### src/rtl/el2_ahb_pkg.sv
// Shared AHB-Lite encodings and arbiter enums for the EL2 IFU/LSU bus arbiter.
package el2_ahb_pkg;

  localparam logic [1:0] HTRANS_IDLE   = 2'b00;
  localparam logic [1:0] HTRANS_NONSEQ = 2'b10;

  typedef enum logic [1:0] {
    MST_IDLE = 2'd0,
    MST_PEND = 2'd1,
    MST_DATA = 2'd2
  } mst_state_e;

  typedef enum logic [1:0] {
    OWN_NONE = 2'b00,
    OWN_M1   = 2'b01,
    OWN_M2   = 2'b10
  } owner_e;

endpackage

### src/rtl/ahbl_req_hold.sv
// Per-master request holder: captures a losing address phase, stalls the
// master through PEND, and presents either the held or the live request.
module ahbl_req_hold
  import el2_ahb_pkg::*;
#(
  parameter int AW = 32
) (
  input  logic          HCLK,
  input  logic          HRESET,
  input  logic [AW-1:0] haddr,
  input  logic [1:0]    htrans,
  input  logic          hwrite,
  input  logic [2:0]    hsize,
  input  logic          hready,
  input  logic          fwd,
  output logic          req,
  output logic [AW-1:0] sel_addr,
  output logic [2:0]    sel_size,
  output logic          sel_write,
  output logic          hready_m,
  output mst_state_e    state
);

  mst_state_e    state_q, state_d;
  logic [AW-1:0] pend_addr_q;
  logic [2:0]    pend_size_q;
  logic          pend_write_q;
  logic          accept;
  logic          take;
  logic          unused_htrans0;

  // SEQ vs NONSEQ is irrelevant: every forwarded transfer leaves as NONSEQ.
  assign unused_htrans0 = htrans[0];

  always_comb begin
    hready_m = 1'b1;
    unique case (state_q)
      MST_PEND: hready_m = 1'b0;
      MST_DATA: hready_m = hready;
      default:  hready_m = 1'b1;
    endcase
  end

  assign accept    = htrans[1] & hready_m;
  assign take      = fwd & hready;
  assign req       = (state_q == MST_PEND) | accept;
  assign sel_addr  = (state_q == MST_PEND) ? pend_addr_q  : haddr;
  assign sel_size  = (state_q == MST_PEND) ? pend_size_q  : hsize;
  assign sel_write = (state_q == MST_PEND) ? pend_write_q : hwrite;
  assign state     = state_q;

  always_comb begin
    state_d = state_q;
    if (take) begin
      state_d = MST_DATA;
    end else if (accept) begin
      state_d = MST_PEND;
    end else if ((state_q == MST_DATA) && hready) begin
      state_d = MST_IDLE;
    end
  end

  always_ff @(posedge HCLK) begin
    if (HRESET) begin
      state_q      <= MST_IDLE;
      pend_addr_q  <= '0;
      pend_size_q  <= '0;
      pend_write_q <= 1'b0;
    end else begin
      state_q <= state_d;
      // A PEND master cannot accept, so a held entry is never overwritten.
      if (accept && !take) begin
        pend_addr_q  <= haddr;
        pend_size_q  <= hsize;
        pend_write_q <= hwrite;
      end
    end
  end

endmodule

### src/rtl/ahbl_arb_2m1s.sv
// Two-master (IFU=M1, LSU=M2) to one-slave AHB-Lite arbiter with replay.
// Define AHBL_ARB_RR_EN for round-robin; default is fixed priority M2 > M1.
module ahbl_arb_2m1s
  import el2_ahb_pkg::*;
#(
  parameter int AW = 32,
  parameter int DW = 64
) (
  input  logic          HCLK,
  input  logic          HRESET,
  input  logic [AW-1:0] HADDR_M1,
  input  logic [1:0]    HTRANS_M1,
  input  logic          HWRITE_M1,
  input  logic [2:0]    HSIZE_M1,
  input  logic [DW-1:0] HWDATA_M1,
  output logic          HREADY_M1,
  output logic [DW-1:0] HRDATA_M1,
  input  logic [AW-1:0] HADDR_M2,
  input  logic [1:0]    HTRANS_M2,
  input  logic          HWRITE_M2,
  input  logic [2:0]    HSIZE_M2,
  input  logic [DW-1:0] HWDATA_M2,
  output logic          HREADY_M2,
  output logic [DW-1:0] HRDATA_M2,
  output logic [AW-1:0] HADDR,
  output logic [1:0]    HTRANS,
  output logic          HWRITE,
  output logic [2:0]    HSIZE,
  output logic [DW-1:0] HWDATA,
  input  logic          HREADY,
  input  logic [DW-1:0] HRDATA,
  output logic [1:0]    GNT_OWNER
);

  // Handshake: a slave address phase completes on any edge where HTRANS[1]
  // and HREADY are both high; a master's phase completes when HREADY_Mx is high.
  logic          req_m1, req_m2, fwd_m1, fwd_m2;
  logic [AW-1:0] addr_m1, addr_m2;
  logic [2:0]    size_m1, size_m2;
  logic          write_m1, write_m2;
  mst_state_e    st_m1, st_m2;
  owner_e        grant, owner_q, lock_own_q;
  logic          lock_q;
`ifdef AHBL_ARB_RR_EN
  logic          last_m2_q;
`endif

  ahbl_req_hold #(.AW(AW)) u_hold_m1 (
    .HCLK(HCLK), .HRESET(HRESET), .haddr(HADDR_M1), .htrans(HTRANS_M1),
    .hwrite(HWRITE_M1), .hsize(HSIZE_M1), .hready(HREADY), .fwd(fwd_m1),
    .req(req_m1), .sel_addr(addr_m1), .sel_size(size_m1), .sel_write(write_m1),
    .hready_m(HREADY_M1), .state(st_m1)
  );

  ahbl_req_hold #(.AW(AW)) u_hold_m2 (
    .HCLK(HCLK), .HRESET(HRESET), .haddr(HADDR_M2), .htrans(HTRANS_M2),
    .hwrite(HWRITE_M2), .hsize(HSIZE_M2), .hready(HREADY), .fwd(fwd_m2),
    .req(req_m2), .sel_addr(addr_m2), .sel_size(size_m2), .sel_write(write_m2),
    .hready_m(HREADY_M2), .state(st_m2)
  );

  // A stalled address phase must stay on the bus unchanged until accepted.
  always_comb begin
    grant = OWN_NONE;
    if (lock_q) begin
      if ((lock_own_q == OWN_M1) && (st_m1 == MST_PEND)) grant = OWN_M1;
      else if ((lock_own_q == OWN_M2) && (st_m2 == MST_PEND)) grant = OWN_M2;
    end else if (req_m1 && req_m2) begin
`ifdef AHBL_ARB_RR_EN
      grant = last_m2_q ? OWN_M1 : OWN_M2;
`else
      grant = OWN_M2;
`endif
    end else if (req_m2) begin
      grant = OWN_M2;
    end else if (req_m1) begin
      grant = OWN_M1;
    end
  end

  assign fwd_m1 = (grant == OWN_M1);
  assign fwd_m2 = (grant == OWN_M2);

  always_comb begin
    HTRANS = HTRANS_IDLE;
    HADDR  = '0;
    HSIZE  = '0;
    HWRITE = 1'b0;
    case (grant)
      OWN_M1: begin
        HTRANS = HTRANS_NONSEQ;
        HADDR  = addr_m1;
        HSIZE  = size_m1;
        HWRITE = write_m1;
      end
      OWN_M2: begin
        HTRANS = HTRANS_NONSEQ;
        HADDR  = addr_m2;
        HSIZE  = size_m2;
        HWRITE = write_m2;
      end
      default: ;
    endcase
  end

  always_comb begin
    HWDATA = '0;
    case (owner_q)
      OWN_M1:  HWDATA = HWDATA_M1;
      OWN_M2:  HWDATA = HWDATA_M2;
      default: HWDATA = '0;
    endcase
  end

  assign HRDATA_M1 = HRDATA;
  assign HRDATA_M2 = HRDATA;
  assign GNT_OWNER = owner_q;

  always_ff @(posedge HCLK) begin
    if (HRESET) begin
      lock_q     <= 1'b0;
      lock_own_q <= OWN_NONE;
      owner_q    <= OWN_NONE;
    end else if (HREADY) begin
      lock_q  <= 1'b0;
      owner_q <= grant;
    end else if (grant != OWN_NONE) begin
      lock_q     <= 1'b1;
      lock_own_q <= grant;
    end
  end

`ifdef AHBL_ARB_RR_EN
  always_ff @(posedge HCLK) begin
    if (HRESET) begin
      last_m2_q <= 1'b0;
    end else if (HREADY && (grant != OWN_NONE)) begin
      last_m2_q <= (grant == OWN_M2);
    end
  end
`endif

endmodule

### config.mk
export PLATFORM = ihp-sg13g2
export DESIGN_NAME = ahbl_arb_2m1s
export DESIGN_NICKNAME = d
export VERILOG_FILES = /design/src/rtl/el2_ahb_pkg.sv /design/src/rtl/ahbl_req_hold.sv /design/src/rtl/ahbl_arb_2m1s.sv
export SDC_FILE = /design/constraint.sdc
export NUM_CORES = 1
export LEC_CHECK = 0
export BUFFER_PORTS_ARGS = -buffer_cell sg13g2_buf_2
export CAP_MARGIN = 0
export CORE_ASPECT_RATIO = 1.4
export CORE_MARGIN = 20
export CORE_UTILIZATION = 43
export DETAILED_ROUTE_END_ITERATION = 10
export GPL_ROUTABILITY_DRIVEN = 0
export HOLD_SLACK_MARGIN = 0.06
export PLACE_DENSITY = 0.82
export SLEW_MARGIN = 10
export SYNTH_ARGS = -nofsm -noshare
export SYNTH_HDL_FRONTEND = slang
export SYNTH_SLANG_ARGS = --single-unit
### constraint.sdc
create_clock -name HCLK -period 1.7 [get_ports HCLK]
set_clock_uncertainty 0.15 [all_clocks]
set_input_delay 0.34 -clock HCLK [delete_from_list [all_inputs] [get_ports HCLK]]
set_output_delay 0.34 -clock HCLK [all_outputs]
set_load 0.005 [all_outputs]
==> results.json, run 1 <==
{
  "row_count": 51,
  "netlist_area_sq_um": 11900,
  "initial_core_util_pct": 44.1,
  "drv_fanout": 1,
  "avgSynthCellArea_sq_um": 13.8,
  "violations": "fanout limit, setup timing",
  "cts_tree": "built",
  "fillers": 1482,
  "grt_pass1_wl_mm": 52.6,
  "drt_iter0_markers": 464,
  "critical_path_arrival_ns": 1.36,
  "htree_num_levels": 4,
  "maxCapViolCount": 0,
  "routedWlPerCell_microns": 30.2,
  "tightest_slew_ns": 0.188,
  "fin_area_sq_um": 16300,
  "seq_area_frac_synth_pct": 33.2,
  "outcome": "finished with violations",
  "yosys.cell_types.count": 27,
  "ir_drop_mv": 6.56,
  "ys_top_cells_by_count": "166 x buf_1, 149 x nor2b_1, 108 x mux2_1, 81 x dfrbpq_1, 81 x o21ai_1",
  "rr_startpoint": "u_hold_m1.state[0]$_SDFFE_PP0P_",
  "synth_top_area_share_pct": 33.2,
  "clk_pin_slew_ns": 0.03,
  "port_buffers": 309,
  "grt_overflow": 0,
  "ys_ff_latch": 81,
  "io_pins": 505,
  "syn_inst": 865,
  "critPathLaunch": "u_hold_m1.state[0]$_SDFFE_PP0P_",
  "final_layout_size_suffix_gt1_share_pct": 33.7,
  "die_x_microns": 181,
  "ant_nets": 0,
  "cts_root_buffer": "buf_8",
  "diodes": 0,
  "crit_type": "reg -> out",
  "hp-class": "in -> reg",
  "p_per_area_nw_per_um2": 398,
  "yosys_most_used_dff": "dfrbpq_1",
  "hold_ws_ns": 0.159,
  "rr_endpoint": "u_hold_m1.pend_size_q[1]$_SDFFE_PP0P_",
  "slew_viol_final": 0,
  "first_pass_iters": 5,
  "drcViolationCount": 0,
  "wl_mm": 37.1,
  "cp_max_fo": 8,
  "clock-sinks": 81,
  "worst_setup_path_start_kind": "flop",
  "yosys.area.top_type": "dfrbpq_1",
  "clock_latency_ns": 0.29,
  "place_area_sq_um": 14800,
  "end_kind": "output pin",
  "rsz0062_at_grt": "true",
  "synth.most_common_cell": "buf_1",
  "post-route-util_pct": 60.1,
  "via_per_inst": 5.66,
  "timing.final.crit_share_pct": 109,
  "cp.required_ns": 1.21,
  "dp_hpwl_mm": 31.3,
  "grt_pass1_vias": 6862,
  "grt_max_degree": 17,
  "fp.dieH_microns": 237,
  "num_vias": 6950,
  "yosys_warnings": 1,
  "setup_slack_ns": -0.146,
  "worst-r2r-setup-slack_ns": 0.24,
  "grtUsageTotal_pct": 11.3,
  "dieArea_sq_um": 42900,
  "area_growth_pct": 36.4,
  "ys_top_cells_by_area": "dfrbpq_1 33%, mux2_1 16%, nor2b_1 11%",
  "hold_buffers": 0,
  "nets": 1485,
  "cts_buffer_depth": 2,
  "nWellTaps": 0,
  "endpoint": "HSIZE[2]",
  "grt_antenna_before_repair": 0,
  "total_power_mw": 6.49,
  "core_area_sq_um": 27100,
  "reg2reg_depth": 7,
  "cts_inserted_buffers": 17,
  "setup_viol": 36,
  "power_leakage_nw": 802,
  "relSlewSlack_pct": 92.5,
  "timing.final.hold_violations": 0,
  "post-route-min-period_ns": 1.85,
  "fmax_mhz": 542
}
==> state kept, by name (all words and copies together) (netlist names), 2 cells and up <==
signal,flops
GNT_OWNER,2
lock_own_q,2
u_hold_m2.state,2
u_hold_m1.pend_size_q,3
u_hold_m1.state,2
u_hold_m2.pend_addr_q,32
u_hold_m1.pend_addr_q,32
u_hold_m2.pend_size_q,3
==> area by class of cell <==
type	count	area, sq um	area share, %
Sequential cell	81	3980	24.4
Clock inverter	15	81.6	0.501
Timing Repair Buffer	447	4680	28.7
Multi-Input combinational cell	514	5820	35.7
Clock buffer	17	749	4.60
Tie cell	82	595	3.65
Inverter	71	394	2.42
==> cell families (layout without fill, tap and decap cells) <==
kind of cell / after synthesis / count (layout) / synth area share, %
other cells: 2 / 82 / 0.122
simple gates: 213 / 213 / 16.3
flops: 81 / 81 / 33.2
buf+inv: 268 / 550 / 18.1
mux: 108 / 108 / 16.4
compound gates: 193 / 193 / 15.8
==> critical path, cell delays in order (launching register included) <==
cell and delay, ns:
dfrbpq_2 0.20, nor2b_2 0.15, a21oi_2 0.08, or3_1 0.21
buf_8 0.12, buf_1 0.07, o21ai_1 0.11, buf_2 0.11
==> what timing repair did <==
action	CTS	global route
setup buffers	15	14
pin swaps	53	23
gates resized for setup	27	35
setup endpoints to repair	98	94
==> routing by layer <==
| layer | up-vias | track usage (%) | routed length [microns] |
|---|---|---|---|
| Metal1 | 3439 | - | - |
| Metal2 | 3158 | 32.3 | 20900 |
| Metal3 | 351 | 14.1 | 13300 |
| Metal4 | 2 | 1.39 | 2900 |
| Metal5 | - | 0 | 0 |
==> stage by stage <==
step | TNS [ns] | setup WS (ns) | cells
floorplan | 0 | 0.182 | 945
global route | -7.93 | -0.262 | 1227
CTS | -5.23 | -0.167 | 1215
detailed placement | -1.37 | -0.0619 | 1169
global placement | -0.766 | -0.0376 | 1169
finish | -4.03 | -0.146 | 1227
==> power breakdown <==
part / switching, mW / internal [mW] / total, mW
Sequential: 0.0470 / 2.76 / 2.81
Clock: 0.667 / 1.43 / 2.10
Combinational: 0.678 / 0.901 / 1.58
==> placed cells by master (no fill, tap or decap), types with 3 or more instances in the layout <==
| cell type | netlist | routed |
|---|---|---|
| buf_2 | 15 | 330 |
| nor2b_1 | 149 | 146 |
| mux2_1 | 108 | 108 |
| inv_1 | 71 | 82 |
| tiehi | 1 | 81 |
| o21ai_1 | 81 | 81 |
| dfrbpq_1 | 81 | 76 |
| buf_1 | 166 | 67 |
| a22oi_1 | 64 | 64 |
| a21oi_1 | 43 | 43 |
| and2_1 | 38 | 38 |
| buf_8 | 12 | 33 |
| buf_16 | 3 | 22 |
| buf_4 | 1 | 12 |
| nor2_1 | 9 | 8 |
| dfrbpq_2 | 0 | 5 |
| nor2b_2 | 1 | 4 |
| nand2b_1 | 4 | 4 |
| inv_2 | 0 | 4 |
| nand2_1 | 3 | 3 |
==> how the worst min path moves through the flow <==
stage,start,to,slack (ns),cells past startpoint
CTS,HADDR_M2[27],u_hold_m2.pend_addr_q[27]$_SDFFE_PP0P_,0.13,3
global route,HADDR_M2[17],u_hold_m2.pend_addr_q[17]$_SDFFE_PP0P_,0.14,3
global placement,lock_own_q[1]$_SDFFE_PP0P_,lock_own_q[1]$_SDFFE_PP0P_,0.15,2
floorplan,lock_own_q[1]$_SDFFE_PP0P_,lock_own_q[1]$_SDFFE_PP0P_,0.13,2
detailed placement,lock_own_q[1]$_SDFFE_PP0P_,lock_own_q[1]$_SDFFE_PP0P_,0.16,2
finish,HADDR_M1[6],u_hold_m1.pend_addr_q[6]$_SDFFE_PP0P_,0.16,3
No activity file was read; power rests on OpenSTA's default activity.
==> run 2, diff against run 1 <==
--- a/config.mk
+++ b/config.mk
@@ -5,6 +5,7 @@
 export SDC_FILE = /design/constraint.sdc
 export NUM_CORES = 1
 export LEC_CHECK = 0
+export ABC_AREA = 1
 export BUFFER_PORTS_ARGS = -buffer_cell sg13g2_buf_2
 export CAP_MARGIN = 0
 export CORE_ASPECT_RATIO = 1.4
@@ -13,7 +14,7 @@
 export DETAILED_ROUTE_END_ITERATION = 10
 export GPL_ROUTABILITY_DRIVEN = 0
 export HOLD_SLACK_MARGIN = 0.06
-export PLACE_DENSITY = 0.82
+export PLACE_DENSITY = 0.81
 export SLEW_MARGIN = 10
 export SYNTH_ARGS = -nofsm -noshare
 export SYNTH_HDL_FRONTEND = slang
==> run 2 against run 1 <==
The flow still finishes with violations (fanout limit, setup timing). Largest power group unchanged. Die area is 1.6% higher. Synthesized cell count is 29% higher. Sequential cell count stayed put. Worst setup slack worse by 0.093 ns. Non-clock buffer count is 59 higher. Maximum frequency is 4.8% lower. Final cell count is 24% higher. Worst hold slack worse by 0.022 ns. Wire length is 11% higher.
==> results.json, run 2 <==
{
  "outcome": "finished with violations",
  "violations": "fanout limit, setup timing",
  "htree_num_levels": 4,
  "hp-class": "reg -> reg",
  "cp_max_fo": 7,
  "timing.final.hold_violations": 0,
  "reg_top3": "u_hold_m1.pend_addr_q (32), u_hold_m2.pend_addr_q (32)",
  "via_per_inst": 5.49,
  "routedWlPerCell_microns": 26.9,
  "drt_iter0_markers": 658,
  "p_per_area_nw_per_um2": 471,
  "diodes": 0,
  "cts_buffer_depth": 2,
  "die_x_microns": 182,
  "initial_core_util_pct": 44.6,
  "synth-compound-area-share_pct": 16.4,
  "fin_area_sq_um": 17300,
  "nets": 1784,
  "fmax_mhz": 516,
  "grtUsageTotal_pct": 11.9,
  "dp_hpwl_mm": 33.9,
  "clock_latency_ns": 0.29,
  "cts_tree": "built",
  "rr_startpoint": "u_hold_m1.state[0]$_SDFFE_PP0P_",
  "post-route-min-period_ns": 1.94,
  "netlist_area_sq_um": 12200,
  "cp_top_family": "buffers and inverters",
  "synth_top_area_share_pct": 32.6,
  "placedCellCount": 1451,
  "path_buf_inv": 4,
  "cts_inserted_buffers": 17,
  "yosys_warnings": 1,
  "relSlewSlack_pct": 89.4,
  "final_layout_size_suffix_gt1_share_pct": 32.4,
  "fin_cells": 1526,
  "worst_setup_path_start_kind": "flop",
  "yosys.cell_types.count": 21,
  "synth.most_common_cell": "nand2_1",
  "synth-simple-area-share_pct": 30.1,
  "port_buffers": 309,
  "clk_pin_slew_ns": 0.03,
  "yosys.area.top_type": "dfrbpq_1",
  "setup_slack_ns": -0.238,
  "power_leakage_nw": 745,
  "syn_inst": 1114,
  "first_pass_iters": 5,
  "seq_area_frac_synth_pct": 32.6,
  "grt_overflow": 0,
  "fp.dieH_microns": 239,
  "grt_pass1_vias": 7781,
  "maxCapViolCount": 0,
  "synthMuxAreaShare_pct": 0,
  "total_power_mw": 8.16,
  "tightest_slew_ns": 0.266,
  "clock-sinks": 81,
  "cts_root_buffer": "buf_8",
  "ant_nets": 0,
  "grt_pass1_wl_mm": 57.2,
  "hold_ws_ns": 0.138,
  "layout_commonest_cell": "buf_2",
  "io_pins": 505,
  "dieArea_sq_um": 43600,
  "post-route-util_pct": 63.5,
  "area_growth_pct": 42.3,
  "end_kind": "output pin",
  "grt_antenna_before_repair": 0,
  "final_cell_mix": "353 x buf_2, 219 x nand2_1, 176 x o21ai_1, 159 x inv_1, 100 x buf_1",
  "yosys_most_used_dff": "dfrbpq_1",
  "crit_chain": "nand3b_1 > buf_1 > nand2_2 > nand3_1 > nand2_2 > nand2_2 > buf_8 > buf_8 > o21ai_1 > buf_2",
  "rsz0062_at_grt": "true",
  "drv_fanout": 1,
  "cpMaxStageDelayCell": "dfrbpq_2",
  "core_area_sq_um": 27300,
  "critPathLaunch": "u_hold_m1.state[0]$_SDFFE_PP0P_",
  "ys_top_cells_by_area": "dfrbpq_1 33%, nand2_1 15%, o21ai_1 13%",
  "ys_top_cells_by_count": "257 x nand2_1, 176 x o21ai_1, 174 x buf_1, 148 x inv_1, 81 x dfrbpq_1",
  "num_vias": 8381,
  "slew_viol_final": 0,
  "nWellTaps": 0,
  "hold_start": "u_hold_m1.pend_addr_q[2]$_SDFFE_PP0P_",
  "crit_type": "reg -> out",
  "avgSynthCellArea_sq_um": 10.9,
  "critical_path_arrival_ns": 1.45,
  "synth_comb_area_leader": "simple AND/OR/NAND/NOR gates",
  "ir_drop_mv": 10.6,
  "ys_ff_latch": 81,
  "worst_path_most_repeated_cell": "nand2_2",
  "synth_xor_area_share_pct": 0.238,
  "drcViolationCount": 0,
  "max_stage_delay_ns": 0.19,
  "grt_max_degree": 17,
  "row_count": 51,
  "place_area_sq_um": 15300,
  "timing.final.crit_share_pct": 114,
  "wl_mm": 41.0,
  "setup_viol": 38,
  "cp.required_ns": 1.21
}
[run 2: kinds of logic after synthesis]
kind of cell              count (synthesis)
other                                     2
AOI/OAI and AO/OA                       219
DFF                                      81
buffers and inverters                   354
xor gates and xnor gates                  2
and+or+nand+nor                         456
[run 2: worst min-delay path: cells and delay by family (launching register included)]
family,cells,cell delay (ns)
flip-flops,1,0.18
AO/OA/AOI/OAI,1,0.04
AND/OR/NAND/NOR,1,0.03
[run 2: power by group]
part | internal, mW | switching [mW]
Clock | 1.43 | 0.676
Combinational | 1.49 | 1.45
Sequential | 2.99 | 0.113
Total | 5.92 | 2.24
[run 2: area by class of cell]
type                            instances  area [sq um]
Fill cell                            1499          9970
Multi-Input combinational cell        677          5860
Timing Repair Buffer                  506          5240
Sequential cell                        81          3980
Inverter                              148           816
Clock buffer                           17           749
Tie cell                               82           595
Clock inverter                         15          81.6
[run 2: what timing repair did]
item                                   in CTS  in global routing
resized for setup                          87                 80
pin swaps                                   8                 10
setup endpoints to repair                  66                154
setup buffers                              37                 16
endpoints found under the hold margin       0                  2
hold buffers                                0                  1
[run 2: metal layers]
layer	global-route usage (%)	vias to the layer above	wire (microns)
Metal5	0	-	14
Metal4	1.18	2	3060
Metal3	16.4	436	16400
Metal2	31.7	3832	21600
Metal1	-	4111	-
[run 2: metrics by stage]
stage,setup TNS [ns],worst slack [ns]
floorplan,0,0.0897
global placement,-2.15,-0.122
detailed placement,-3.81,-0.147
CTS,-6.30,-0.170
global route,-10.71,-0.328
finish,-6.25,-0.238
[run 2: worst paths after layout]
check	end	slack, ns	depth (start not counted)
setup / recovery	HADDR[0]	-0.24	10
hold / removal	u_hold_m1.pend_addr_q[2]$_SDFFE_PP0P_	0.14	2
setup reg to reg	u_hold_m1.state[1]$_SDFFE_PP0P_	-0.10	19
hold reg to reg	u_hold_m1.pend_addr_q[2]$_SDFFE_PP0P_	0.14	2
==> run 3, diff against run 2 <==
--- a/config.mk
+++ b/config.mk
@@ -14,8 +14,10 @@
 export DETAILED_ROUTE_END_ITERATION = 10
 export GPL_ROUTABILITY_DRIVEN = 0
 export HOLD_SLACK_MARGIN = 0.06
-export PLACE_DENSITY = 0.81
+export PLACE_DENSITY = 0.8
 export SLEW_MARGIN = 10
 export SYNTH_ARGS = -nofsm -noshare
 export SYNTH_HDL_FRONTEND = slang
+export SYNTH_HIERARCHICAL = 1
 export SYNTH_SLANG_ARGS = --single-unit
+export TNS_END_PERCENT = 20
==> run 3 against run 2 <==
The flow still finishes with violations (fanout limit, setup timing). Clock power about the same. Sequential share of layout area about the same. Worst hold slack worse by 0.051 ns. Non-clock buffer count down 21. Worst setup slack worse by 0.14 ns. Critical path depth up 3. Largest power group unchanged. Highest routed layer unchanged.
==> results.json, run 3 <==
{
  "power_leakage_nw": 846,
  "outcome": "finished with violations",
  "clock_latency_ns": 0.30,
  "whs_path_depth": 2,
  "worst_setup_path_start_kind": "flop",
  "path_buf_inv": 5,
  "cts_buffer_depth": 2,
  "cpMaxStageDelayCell": "dfrbpq_2",
  "setup_tns_ns": -25.76,
  "rr_endpoint": "u_hold_m2/state[0]$_SDFFE_PP0P_",
  "grt_overflow": 0,
  "clock-sinks": 81,
  "initial_core_util_pct": 44.1,
  "area_growth_pct": 35.0,
  "grt_pass1_vias": 7800,
  "total_power_mw": 7.69,
  "wl_mm": 40.4,
  "rsz0062_at_grt": "true",
  "fp.dieH_microns": 244,
  "rr_startpoint": "u_hold_m2/state[0]$_SDFFE_PP0P_",
  "yosys.cell_types.count": 23,
  "ant_nets": 0,
  "fmax_mhz": 480,
  "synth_top_area_share_pct": 30.9,
  "timing.final.crit_share_pct": 123,
  "hold_buffers": 0,
  "yosys.area.top_type": "dfrbpq_1",
  "die_x_microns": 186,
  "cts_tree": "built",
  "synthMuxAreaShare_pct": 0,
  "setup_slack_ns": -0.383,
  "yosys_warnings": 5,
  "critical_path_arrival_ns": 1.59,
  "grtUsageTotal_pct": 11.2,
  "synth.most_common_cell": "nand2_1",
  "dp_slack_ns": -0.178,
  "slew_viol_final": 0,
  "relSlewSlack_pct": 91.3,
  "synth_xor_area_share_pct": 0.226,
  "drt_iter0_markers": 594,
  "core_area_sq_um": 29100,
  "timing.final.hold_violations": 0,
  "routedWlPerCell_microns": 24.9,
  "io_pins": 505,
  "clk_pin_slew_ns": 0.03,
  "ys_ff_latch": 81,
  "cp_top_family": "buffers and inverters",
  "crit_type": "reg -> out",
  "layout_commonest_cell": "buf_2",
  "final_cell_mix": "349 x buf_2, 318 x nand2_1, 266 x inv_1, 174 x o21ai_1, 101 x buf_1",
  "tightest_slew_ns": 0.219,
  "violations": "fanout limit, setup timing",
  "ir_drop_mv": 13.5,
  "drv_fanout": 1,
  "crit_chain": "xor2_1 > nand2_2 > nand2_2 > buf_1 > nand2_2 > nor2_2 > nand2_2 > nand2_2 > inv_4 > buf_4 > buf_8 > o21ai_1 > buf_2",
  "drcViolationCount": 0,
  "post-route-min-period_ns": 2.08,
  "htree_num_levels": 4,
  "reg2reg_depth": 22,
  "hold_start": "HRESET",
  "synth-compound-area-share_pct": 13.0,
  "avgSynthCellArea_sq_um": 10.4,
  "num_vias": 8670,
  "max_stage_delay_ns": 0.21,
  "p_per_area_nw_per_um2": 444,
  "worst-r2r-setup-slack_ns": -0.32,
  "grt_pass1_wl_mm": 56.2,
  "cp.required_ns": 1.21,
  "dp_hpwl_mm": 33.5,
  "nWellTaps": 0,
  "row_count": 53,
  "final_layout_size_suffix_gt1_share_pct": 27.2,
  "reg_top3": "u_hold_m1/pend_addr_q (32), u_hold_m2/pend_addr_q (32)",
  "synth_comb_area_leader": "simple AND/OR/NAND/NOR gates",
  "cts_inserted_buffers": 17,
  "cts_root_buffer": "buf_8",
  "setup_viol": 113,
  "dieArea_sq_um": 45500,
  "nets": 1877,
  "cp_max_fo": 6,
  "hold_end": "lock_own_q[1]$_SDFFE_PP0P_",
  "yosys_most_used_dff": "dfrbpq_1",
  "end_kind": "output pin",
  "first_pass_iters": 5,
  "via_per_inst": 5.36,
  "synth-simple-area-share_pct": 31.5,
  "diodes": 0,
  "ys_top_cells_by_area": "dfrbpq_1 31%, nand2_1 19%, o21ai_1 12%",
  "netlist_area_sq_um": 12800,
  "hp-class": "in -> reg",
  "port_buffers": 309,
  "maxCapViolCount": 0,
  "worst_path_most_repeated_cell": "nand2_2",
  "grt_antenna_before_repair": 0,
  "syn_inst": 1229,
  "grt_max_degree": 17,
  "ys_top_cells_by_count": "335 x nand2_1, 252 x inv_1, 174 x o21ai_1, 167 x buf_1, 81 x dfrbpq_1",
  "seq_area_frac_synth_pct": 30.9
}
==> run 3: cell types whose count changed in the layout (fill, tap and decap cells not counted), sizes merged, moves of 2 or more <==
cell    before  now
o21ai      176  174
buf        522  502
nand2      262  338
nand3       77    6
a21oi       42    7
nor2        41    6
nand4        0   72
nor2b       36   72
nand2b      37    3
nand3b       2    0
inv        163  270
a22oi        0    2
==> run 3: cell families after synthesis <==
| group | after synthesis |
|---|---|
| XOR/XNOR | 2 |
| AND/OR/NAND/NOR | 499 |
| flip-flops | 81 |
| buffers and inverters | 460 |
| other | 4 |
| AO/OA/AOI/OAI | 183 |
==> run 3: final cells by class <==
type	count	area (sq um)
clock inverters	15	81.6
flip-flops and latches	81	3980
fillers	1677	11800
multi-input cells	684	5840
inverters	255	1400
tie cells	82	595
repair buffers	485	4690
clock buffers	17	749
==> run 3: how the worst max path moves through the flow <==
stage,start,to,slack (ns),depth (start not counted)
finish,u_hold_m2/state[0]$_SDFFE_PP0P_,HADDR[3],-0.38,13
floorplan,HREADY,u_hold_m1/pend_addr_q[0]$_SDFFE_PP0P_,0.001,14
CTS,u_hold_m2/state[0]$_SDFFE_PP0P_,HADDR[22],-0.26,12
global route,u_hold_m2/state[0]$_SDFFE_PP0P_,HADDR[22],-0.47,13
global placement,HREADY,HADDR[26],-0.1,13
detailed placement,HREADY,HADDR[22],-0.18,13
==> run 3: repair_timing <==
item                                    in CTS  in global routing
endpoints found under the setup margin      95                155
setup buffers                               27                 12
pin swaps                                    7                  7
resized for setup                           25                 63
==> run 3: per-stage QoR <==
| step | std cells | util (%) | instance area [sq um] | hold slack [ns] |
|---|---|---|---|---|
| after floorplan | 1307 | - | 13400 | 0.133 |
| after global placement | 1553 | 54.5 | 15900 | 0.164 |
| after detailed placement | 1553 | 54.5 | 15900 | 0.178 |
| after CTS | 1611 | 58.4 | 17000 | 0.0717 |
| after global routing | 1619 | 59.5 | 17300 | 0.0712 |
| final | 1619 | 59.5 | 17300 | 0.0868 |
==> run 3: report_power, final <==
group / total (mW) / internal [mW] / switching (mW)
clock network: 2.10 / 1.43 / 0.664
logic: 2.59 / 1.25 / 1.34
registers: 3.01 / 2.95 / 0.0575
==> run 3: per-layer routing <==
layer / part of all wire [%] / wire length [microns] / vias up / track usage (%)
Metal2: 51 / 20700 / 3833 / 29.9
Metal4: 8.6 / 3470 / 8 / 1.28
Metal5: 0.097 / 39 / - / 0
Metal3: 40 / 16200 / 484 / 15.4
Metal1: - / - / 4345 / -
